$ cat config.mk
export PLATFORM = asap7
export DESIGN_NAME = ccu_snoop_bcast
export DESIGN_NICKNAME = d
export VERILOG_FILES = /design/src/rtl/ccu_snoop_bcast.sv
export SDC_FILE = /design/constraint.sdc
export NUM_CORES = 1
export LEC_CHECK = 0
export ABC_AREA = 1
export BUFFER_PORTS_ARGS = -buffer_cell BUFx4_ASAP7_75t_R
export CAP_MARGIN = 0
export CORE_MARGIN = 1
export CORE_UTILIZATION = 25
export CORNER = BC
export DETAILED_ROUTE_END_ITERATION = 7
export SKIP_CTS_REPAIR_TIMING = 1
export SKIP_LAST_GASP = 1
export SLEW_MARGIN = 0
export SYNTH_ARGS = -nofsm -noshare
export SYNTH_HDL_FRONTEND = slang
export SYNTH_SLANG_ARGS = --single-unit
export TNS_END_PERCENT = 5
$ cat constraint.sdc
# times in ps, capacitances in fF
create_clock -name clk_i -period 234 [get_ports clk_i]
set_clock_uncertainty 10 [all_clocks]
set_input_delay 11.7 -clock clk_i [delete_from_list [all_inputs] [get_ports clk_i]]
set_output_delay 11.7 -clock clk_i [all_outputs]
set_load 0.5 [all_outputs]
$ cat src/rtl/ccu_snoop_bcast.sv
// Snoop broadcast / response-merge stage.
// Multicasts one upstream AC request to every cache selected by the domain mask,
// ORs the CR responses together, forwards a single CD stream upstream and drains
// any redundant data streams. One snoop transaction is in flight at a time.
//
// Optional feature: define CCU_SNOOP_BCAST_DIRTY_ERR_EN to flag Error in the merged
// response when more than one cache returns PassDirty.
//
// Merged resp bits: [4] WasUnique, [3] IsShared, [2] PassDirty, [1] Error,
// [0] DataTransfer.
module ccu_snoop_bcast #(
  parameter int unsigned NoMstPorts = 4,
  parameter int unsigned AddrWidth  = 32,
  parameter int unsigned DataWidth  = 32
) (
  input  logic                            clk_i,
  input  logic                            rst_ni,
  // Upstream snoop port (from the CCU snoop path)
  input  logic                            slv_ac_valid_i,
  output logic                            slv_ac_ready_o,
  input  logic [AddrWidth-1:0]            slv_ac_addr_i,
  input  logic [3:0]                      slv_ac_snoop_i,
  input  logic [2:0]                      slv_ac_prot_i,
  output logic                            slv_cr_valid_o,
  input  logic                            slv_cr_ready_i,
  output logic [4:0]                      slv_cr_resp_o,
  output logic                            slv_cd_valid_o,
  input  logic                            slv_cd_ready_i,
  output logic [DataWidth-1:0]            slv_cd_data_o,
  output logic                            slv_cd_last_o,
  // Target caches, sampled with the upstream AC handshake
  input  logic [NoMstPorts-1:0]           domain_mask_i,
  // Downstream snoop ports (one per cache); AC payload is broadcast
  output logic [NoMstPorts-1:0]           mst_ac_valid_o,
  input  logic [NoMstPorts-1:0]           mst_ac_ready_i,
  output logic [AddrWidth-1:0]            mst_ac_addr_o,
  output logic [3:0]                      mst_ac_snoop_o,
  output logic [2:0]                      mst_ac_prot_o,
  input  logic [NoMstPorts-1:0]           mst_cr_valid_i,
  output logic [NoMstPorts-1:0]           mst_cr_ready_o,
  input  logic [NoMstPorts*5-1:0]         mst_cr_resp_i,
  input  logic [NoMstPorts-1:0]           mst_cd_valid_i,
  output logic [NoMstPorts-1:0]           mst_cd_ready_o,
  input  logic [NoMstPorts*DataWidth-1:0] mst_cd_data_i,
  input  logic [NoMstPorts-1:0]           mst_cd_last_i
);

  localparam int unsigned IdxW = (NoMstPorts > 1) ? $clog2(NoMstPorts) : 1;

  typedef enum logic [2:0] {StIdle, StAc, StCr, StResp, StCd} state_e;

  state_e                 state_q;
  logic [AddrWidth-1:0]   ac_addr_q;
  logic [3:0]             ac_snoop_q;
  logic [2:0]             ac_prot_q;
  logic [NoMstPorts-1:0]  ac_pend_q;    // AC handshake still outstanding
  logic [NoMstPorts-1:0]  cr_pend_q;    // CR response still outstanding
  logic [NoMstPorts-1:0]  dt_q;         // ports that reported DataTransfer
  logic [NoMstPorts-1:0]  drain_pend_q; // redundant CD streams not yet at last
  logic [4:0]             resp_q;
  logic [IdxW-1:0]        src_q;
  logic                   src_found_q;
  logic                   src_pend_q;   // source CD stream not yet at last

  logic [NoMstPorts-1:0]  cr_hs;
  logic [NoMstPorts-1:0]  cr_dt;
  logic [4:0]             cr_or;
  logic [IdxW-1:0]        src_sel;
  logic                   src_hit;
  logic [NoMstPorts-1:0]  src_onehot;
  logic                   src_cd_valid;
  logic [DataWidth-1:0]   src_cd_data;
  logic                   src_cd_last;
  logic                   src_last_done;
  logic [NoMstPorts-1:0]  drain_done;
  logic [NoMstPorts-1:0]  ac_left;
  logic [NoMstPorts-1:0]  cr_left;
  logic [NoMstPorts-1:0]  drain_left;
  logic                   err_set;

  // Upstream-facing outputs come straight from state registers.
  assign slv_ac_ready_o = (state_q == StIdle);
  assign slv_cr_valid_o = (state_q == StResp);
  assign slv_cr_resp_o  = resp_q;

  assign mst_ac_addr_o  = ac_addr_q;
  assign mst_ac_snoop_o = ac_snoop_q;
  assign mst_ac_prot_o  = ac_prot_q;
  assign mst_ac_valid_o = ac_pend_q & {NoMstPorts{state_q == StAc}};
  assign mst_cr_ready_o = cr_pend_q & {NoMstPorts{state_q == StCr}};

  // Merge all CR handshakes of this cycle and pick the lowest-index data source.
  always_comb begin
    cr_hs   = mst_cr_valid_i & mst_cr_ready_o;
    cr_or   = '0;
    cr_dt   = '0;
    src_sel = '0;
    src_hit = 1'b0;
    for (int i = 0; i < NoMstPorts; i++) begin
      if (cr_hs[i]) begin
        cr_or    = cr_or | mst_cr_resp_i[i*5 +: 5];
        cr_dt[i] = mst_cr_resp_i[i*5];
        if (mst_cr_resp_i[i*5] && !src_hit) begin
          src_sel = IdxW'(i);
          src_hit = 1'b1;
        end
      end
    end
  end

`ifdef CCU_SNOOP_BCAST_DIRTY_ERR_EN
  logic [1:0] dirty_cnt_q;
  logic [1:0] dirty_cnt_d;

  // Count PassDirty responders, saturating at two.
  always_comb begin
    dirty_cnt_d = dirty_cnt_q;
    for (int i = 0; i < NoMstPorts; i++) begin
      if (cr_hs[i] && mst_cr_resp_i[i*5+2] && (dirty_cnt_d != 2'd2)) begin
        dirty_cnt_d = dirty_cnt_d + 2'd1;
      end
    end
  end

  assign err_set = (dirty_cnt_d == 2'd2);

  // Dirty counter restarts with every new transaction.
  always_ff @(posedge clk_i or negedge rst_ni) begin
    if (!rst_ni) begin
      dirty_cnt_q <= 2'd0;
    end else if (state_q == StIdle) begin
      dirty_cnt_q <= 2'd0;
    end else begin
      dirty_cnt_q <= dirty_cnt_d;
    end
  end
`else
  assign err_set = 1'b0;
`endif

  // Select the source port's CD channel.
  always_comb begin
    src_onehot   = '0;
    src_cd_valid = 1'b0;
    src_cd_data  = '0;
    src_cd_last  = 1'b0;
    for (int i = 0; i < NoMstPorts; i++) begin
      if (IdxW'(i) == src_q) begin
        src_onehot[i] = 1'b1;
        src_cd_valid  = mst_cd_valid_i[i];
        src_cd_data   = mst_cd_data_i[i*DataWidth +: DataWidth];
        src_cd_last   = mst_cd_last_i[i];
      end
    end
  end

  // Source CD is a combinational pass-through; redundant streams are sunk.
  assign slv_cd_valid_o = (state_q == StCd) && src_pend_q && src_cd_valid;
  assign slv_cd_data_o  = src_cd_data;
  assign slv_cd_last_o  = src_cd_last;

  always_comb begin
    mst_cd_ready_o = drain_pend_q;
    if ((state_q == StCd) && src_pend_q && slv_cd_ready_i) begin
      mst_cd_ready_o = mst_cd_ready_o | src_onehot;
    end
  end

  assign src_last_done = slv_cd_valid_o && slv_cd_ready_i && src_cd_last;
  assign drain_done    = drain_pend_q & mst_cd_valid_i & mst_cd_last_i;
  assign ac_left       = ac_pend_q & ~mst_ac_ready_i;
  assign cr_left       = cr_pend_q & ~cr_hs;
  assign drain_left    = drain_pend_q & ~drain_done;

  // Transaction FSM: broadcast AC, collect CR, respond upstream, stream CD.
  always_ff @(posedge clk_i or negedge rst_ni) begin
    if (!rst_ni) begin
      state_q      <= StIdle;
      ac_addr_q    <= '0;
      ac_snoop_q   <= '0;
      ac_prot_q    <= '0;
      ac_pend_q    <= '0;
      cr_pend_q    <= '0;
      dt_q         <= '0;
      drain_pend_q <= '0;
      resp_q       <= '0;
      src_q        <= '0;
      src_found_q  <= 1'b0;
      src_pend_q   <= 1'b0;
    end else begin
      unique case (state_q)
        StIdle: begin
          if (slv_ac_valid_i) begin
            ac_addr_q    <= slv_ac_addr_i;
            ac_snoop_q   <= slv_ac_snoop_i;
            ac_prot_q    <= slv_ac_prot_i;
            ac_pend_q    <= domain_mask_i;
            cr_pend_q    <= domain_mask_i;
            dt_q         <= '0;
            drain_pend_q <= '0;
            resp_q       <= '0;
            src_q        <= '0;
            src_found_q  <= 1'b0;
            src_pend_q   <= 1'b0;
            state_q      <= (|domain_mask_i) ? StAc : StResp;
          end
        end
        StAc: begin
          ac_pend_q <= ac_left;
          if (ac_left == '0) begin
            state_q <= StCr;
          end
        end
        StCr: begin
          cr_pend_q <= cr_left;
          resp_q    <= resp_q | cr_or | {3'b000, err_set, 1'b0};
          dt_q      <= dt_q | cr_dt;
          if (!src_found_q && src_hit) begin
            src_q       <= src_sel;
            src_found_q <= 1'b1;
          end
          if (cr_left == '0) begin
            state_q <= StResp;
          end
        end
        StResp: begin
          if (slv_cr_ready_i) begin
            if (src_found_q) begin
              src_pend_q   <= 1'b1;
              drain_pend_q <= dt_q & ~src_onehot;
              state_q      <= StCd;
            end else begin
              state_q <= StIdle;
            end
          end
        end
        StCd: begin
          if (src_last_done) begin
            src_pend_q <= 1'b0;
          end
          drain_pend_q <= drain_left;
          if ((src_last_done || !src_pend_q) && (drain_left == '0)) begin
            state_q <= StIdle;
          end
        end
        default: state_q <= StIdle;
      endcase
    end
  end

endmodule

==> flow_summary.toml, run 1 <==
[drt]
vias = 7553
drt_iter0_markers = 147
drc = 0
wirelength_um = 2526
wl_per_cell_um = 2.100
ant_nets = 0
drt-vias-per-instance = 6.278
dr.pass1.iters = 4

[setup_path]
end_kind = "output port"
crit_path_max_fanout = 30
cp.arrival_ps = 219
start_kind = "flip-flop"
criticalPathCategory = "flip-flop to output port"
crit_required_ps = 212

[sta]
maxSlewViolCount = 0
slew_headroom_pct = 46.95
finalSetupViolations = 36
timing.final.crit_share_pct = 102.7
rsz0062_at_grt = "true"
max_freq_mhz = 4161
holdWs_ps = 2.089
worstMarginPinSlew_ps = 169.7
timing.final.ws_setup_ps = -6.355
period_needed_ps = 240.4
finalHoldViolations = 0

[cts]
insertion_delay_ps = 48
path_clk_slew_ps = 17
cts_sinks = 67
htree_num_levels = 3
cts_tree = "built"
cts_buffers = 9
clock_path_buffers = 2
clock-root-buffer = "BUFx4"

[die]
die_area_um2 = 357.2
initial_core_util_pct = 25.32
coreArea_um2 = 282.0
die_h_um = 18.90
rows = 62
ios = 304
dieWidth_um = 18.90

[grt]
grt_pass1_wl_um = 3541
grt_use_total_pct = 7.869
grt_pass1_vias = 6350
overflow = 0
grt_start_max_net_pins = 68

[logic_synthesis]
async_flop_share_pct = 100.0
syn_area_um2 = 71.41
yosysTopAreaCell = "DFFASRHQNx1"
ys_seq_area_share_pct = 35.57
synthCells = 549
yosys_warnings = 1
ys_ff_latch = 67
synth_ff_type = "DFFASRHQNx1"
synth.avg_cell_area_um2 = 0.1301
synth.distinct_cells = 33
synth_top_area_share_pct = 35.57
synth_area_leaders = "DFFASRHQNx1 36%, AO21x1 11%, AO22x1 6.8%, OA22x2 5.9%, AND3x1 5.8%"

[layout]
area_delta_synth_final_pct = 70.84
fin_area_um2 = 122.0
drive_above_1_share_pct = 53.10
utilization_pct = 43.26
nets = 1286
insertedDiodeCount = 0
stdcell_count = 1203

[power]
p_sw_w = 0.001117
fin_total_pwr_w = 0.002937
p_seq_share_pct = 26.6
internal_power_w = 0.001820
power_density_mw_per_mm2 = 24070
p_sw_share_pct = 38.02
vdd_drop_max_mv = 6.200
power_frac_clock_pct = 10.8
combPwrFrac_pct = 62.6
power_leakage_nw = 69.98

[status]
violations = "setup timing"
status = "finished, violations left"

[placed_design]
place_congestion = 0.5887
place_inst = 1027
io_buffers = 303
hpwl_um = 1885
placed_cell_area_um2 = 107.7

[hold_path]
min_path_type = "primary input to flip-flop"

[job]
drv_cap = 0
[logic make-up after synthesis]
family,after synthesis,synth area share [%]
flip-flops,67,35.57
buffers and inverters,123,9.739
other,1,0.06125
AO/OA/AOI/OAI,205,32.09
AND/OR/NAND/NOR,153,22.54
[per-stage QoR]
stage          setup WS (ps)  TNS, ps
2_1_floorplan          25.34        0
3_3_place_gp           11.87        0
3_5_place_dp           8.242        0
4_1_cts               -35.53    -1025
5_1_grt               -15.20   -498.6
6_report              -6.355   -154.1
[worst paths after layout]
check | endpoint | slack [ps] | cells after the start | start
worst max-delay path | slv_cd_data_o[8] | -6 | 6 | src_q[0]
worst min-delay path | slv_cr_resp_o[2] | 2 | 5 | mst_cr_resp_i[7]
worst max register to register | state_q[1] | 9 | 11 | src_q[0]
worst min register to register | ac_pend_q[0] | 33 | 1 | ac_pend_q[0]
max in group asynchronous | slv_cr_resp_o[1] | 140 | 5 | rst_ni
min in group asynchronous | state_q[2] | 13 | 5 | rst_ni
[sequential cells by signal, summed over array words and instances (netlist names)]
name            flops
mst_ac_addr_o      32
ac_pend_q           4
mst_ac_prot_o       3
slv_cr_resp_o       5
drain_pend_q        4
src_found_q         1
state_q             3
cr_pend_q           4
src_q               2
dt_q                4
mst_ac_snoop_o      4
src_pend_q          1
[area by class of cell]
| class | count | area (um^2) |
|---|---|---|
| Timing Repair Buffer | 481 | 45.21 |
| Multi-Input combinational cell | 358 | 39.07 |
| Inverter | 90 | 4.068 |
| Tie cell | 67 | 2.931 |
| Clock buffer | 11 | 1.268 |
| Sequential cell | 67 | 25.40 |
| Fill cell | 1449 | 160.0 |
| Tap cell | 124 | 3.616 |
| Clock inverter | 5 | 0.4374 |
[Yosys cell counts (all sizes together), types with 4 or more instances]
| master | n |
|---|---|
| NOR2 | 44 |
| AND3 | 47 |
| DFFASRHQN | 67 |
| OAI21 | 12 |
| OA21 | 7 |
| NAND2 | 36 |
| AO22 | 37 |
| AO21 | 88 |
| INV | 90 |
| OA22 | 29 |
| AND2 | 4 |
| AOI22 | 4 |
| AO32 | 6 |
| NAND3 | 12 |
| BUF | 33 |
| AOI21 | 17 |
[cell usage in the layout, fill, tap and decap left out, drive strengths merged]
cell       instances
AOI22              4
OA21               7
NAND3             12
OR2                3
AOI21             17
OAI21             12
AO21              88
AND3              47
AND2               4
AO22              37
TIEHI             67
NOR3               3
NOR2              44
AOI211             1
INV               95
BUF              492
OAI22              1
DFFASRHQN         67
AND4               2
AO32               6
AO221              3
OA22              29
OR4                2
NAND2             36
[power groups by stage]
stage / clock network [W] / logic [W] / registers [W]
after CTS: 0.000325 / 0.00169 / 0.000798
after global routing: 0.000337 / 0.00193 / 0.000793
after global placement: 0 / 0.00168 / 0.000808
after detailed placement: 0 / 0.00168 / 0.000810
final: 0.000317 / 0.00184 / 0.000782
after floorplan: 0 / 0.00111 / 0.000780
[worst max-delay path, stage by stage, from the launching register on]
cell,delay [ps]
DFFASRHQNx1,54
BUFx3,21
NOR2x2,15
INVx2,11
BUFx12f,16
OA22x2,24
BUFx4,18
[layer usage]
metal  routed length, um  GRT usage, %  up-vias
M6                     0             0        0
M5                   152         3.906        0
M4                   355         5.159      143
M2                   958         17.29     3911
M1                     -             -     2872
M7                     0             0        -
M3                  1059         12.96      627
(Power assumes the default switching activity.)
==> run 2, diff against run 1 <==
PLACE_DENSITY = 0.46   (was unset)
SETUP_SLACK_MARGIN = 50.0   (was unset)
==> run 2 against run 1 <==
Effect of this change:
- the flow still finishes with violations (setup timing)
- flip-flop and latch count unchanged
- register-to-register slack about the same
- utilization up 0.67 points
- die area unchanged
- power up 0.49%
- cell count up 0.83%
- critical path depth down 1
- first-iteration DRC count down 14%
- combinational power about the same
- global-route usage up 0.30 points
- sequential share of layout area down 0.32 points
- routed wire length up 4.6%
==> flow_summary.toml, run 2 (synthesis gave the netlist of run 1 again) <==
[setup_path]
timing.rr.start = "src_q[1]"
reg2reg_to = "state_q[2]"
crit_required_ps = 212
criticalPathCategory = "flip-flop to output port"
cp_slowest_cell = "DFFASRHQNx1"
crit_path_max_fanout = 42
end_kind = "output port"
max_stage_delay_ps = 48
crit_chain = "BUFx3 -> NAND2x2 -> NOR2x2 -> BUFx4f -> BUFx4f"
reg2reg_slack_ps = 10
worstRegToRegCells = 12
cp_common_cell = "BUFx4f"
cp-startpoint = "state_q[0]"
crit_family = "buffers and inverters"
cp.arrival_ps = 221
crit_buf_inv = 3
start_kind = "flip-flop"

[cts]
cts_tree = "built"
clock-root-buffer = "BUFx4"
clock_path_buffers = 2
cts_buffers = 9
path_clk_slew_ps = 17
cts_sinks = 67
htree_num_levels = 3
insertion_delay_ps = 48

[drt]
vias = 7537
drt-m2-wl_um = 1050
ant_nets = 0
wl_per_cell_um = 2.178
drc = 0
drt_iter0_markers = 127
dr.pass1.iters = 4
drt-vias-per-instance = 6.214
wl_m3_um = 1189
m4_length_um = 293
wirelength_um = 2642

[placed_design]
place_congestion = 0.5671
placed_cell_area_um2 = 107.5
io_buffers = 303
pre_cts_slack_ps = 16.38
hpwl_um = 1966

[layout]
fin_area_um2 = 123.9
final_cell_mix = "291 x BUFx4, 147 x BUFx2, 88 x AO21x1"
layout.cells.most_common = "BUFx4"
largest_reg_flops = 32
drive_above_1_share_pct = 54.09
utilization_pct = 43.93
insertedDiodeCount = 0
nets = 1297
area_delta_synth_final_pct = 73.48

[sta]
rsz0062_at_grt = "true"
tns_ps = -21.25
timing.final.ws_setup_ps = -9.090
period_needed_ps = 243.1
holdWs_ps = 1.959
slew_headroom_pct = 43.36
maxSlewViolCount = 0
timing.final.crit_share_pct = 103.9
worstMarginPinSlew_ps = 181.2
max_freq_mhz = 4114
finalSetupViolations = 9
finalHoldViolations = 0

[hold_path]
hold_depth = 5
min_to = "ac_pend_q[2]"
min_path_type = "primary input to flip-flop"
worstHoldStart = "mst_ac_ready_i[2]"

[grt]
grt_use_total_pct = 8.165
grt_pass1_vias = 6567
overflow = 0
grt_start_max_net_pins = 68
grt_pass1_wl_um = 3693

[die]
initial_core_util_pct = 25.32
coreArea_um2 = 282.0
rows = 62
dieWidth_um = 18.90
die_area_um2 = 357.2
ios = 304
die_h_um = 18.90

[power]
power_frac_clock_pct = 10.9
power_leakage_nw = 72.69
p_sw_share_pct = 37.73
power_density_mw_per_mm2 = 23820
internal_power_w = 0.001838
p_seq_share_pct = 26.5
vdd_drop_max_mv = 6.071
p_sw_w = 0.001113
combPwrFrac_pct = 62.6

[status]
violations = "setup timing"
status = "finished, violations left"

[job]
drv_cap = 0
==> run 2: cell count changes in the layout (fill, tap and decap cells not counted), sizes merged <==
cell	delta
INV	-2
BUF	+12
==> run 2: metrics by stage <==
step	power (W)	instances
2_1_floorplan	0.001895	615
6_report	0.002951	1213
3_3_place_gp	0.002496	1026
4_1_cts	0.002830	1041
3_5_place_dp	0.002501	1026
5_1_grt	0.003074	1213
==> run 2: worst reg2reg max path, stage by stage (launching register included) <==
cell and delay, ps:
DFFASRHQNx1 47, BUFx3 22, BUFx6f 15, NOR2x2 10, BUFx3 14, NAND2x1 7
AOI21x1 13, NOR2x2 14, NAND2x2 13, NAND2x2 12, INVx2 12, NOR2x1 12
OAI21x1 9
==> run 2: how the worst max path moves through the flow <==
stage	end	slack, ps	cells past startpoint
after global routing	slv_ac_ready_o	-17	5
after global placement	src_q[0]	19	9
after floorplan	state_q[1]	28	10
after detailed placement	src_q[0]	16	9
final	slv_ac_ready_o	-9	5
after CTS	slv_cd_data_o[15]	-32	6
==> run 2: layout make-up <==
cell class              count  area (um^2)
clock buffers              12        1.458
repair buffers            492        46.86
clock inverters             3       0.2479
flip-flops and latches     67        25.40
multi-input cells         358        39.26
well taps                 124        3.616
inverters                  90        4.112
tie cells                  67        2.931
fillers                  1461        158.1
==> run 2: metal layers <==
layer  GRT usage, %  part of all wire (%)
M4            4.659                    11
M3            14.82                    45
M6                0                     0
M2            18.33                    40
M5            2.498                   4.1
M7                0                     0
==> run 2: power by group through the flow <==
stage                     sequential (W)  combinational [W]  clock [W]
after CTS                       0.000792            0.00171   0.000332
after global routing            0.000793            0.00194   0.000344
after global placement          0.000802            0.00169          0
after floorplan                 0.000780            0.00111          0
after detailed placement        0.000802            0.00170          0
final                           0.000782            0.00185   0.000323
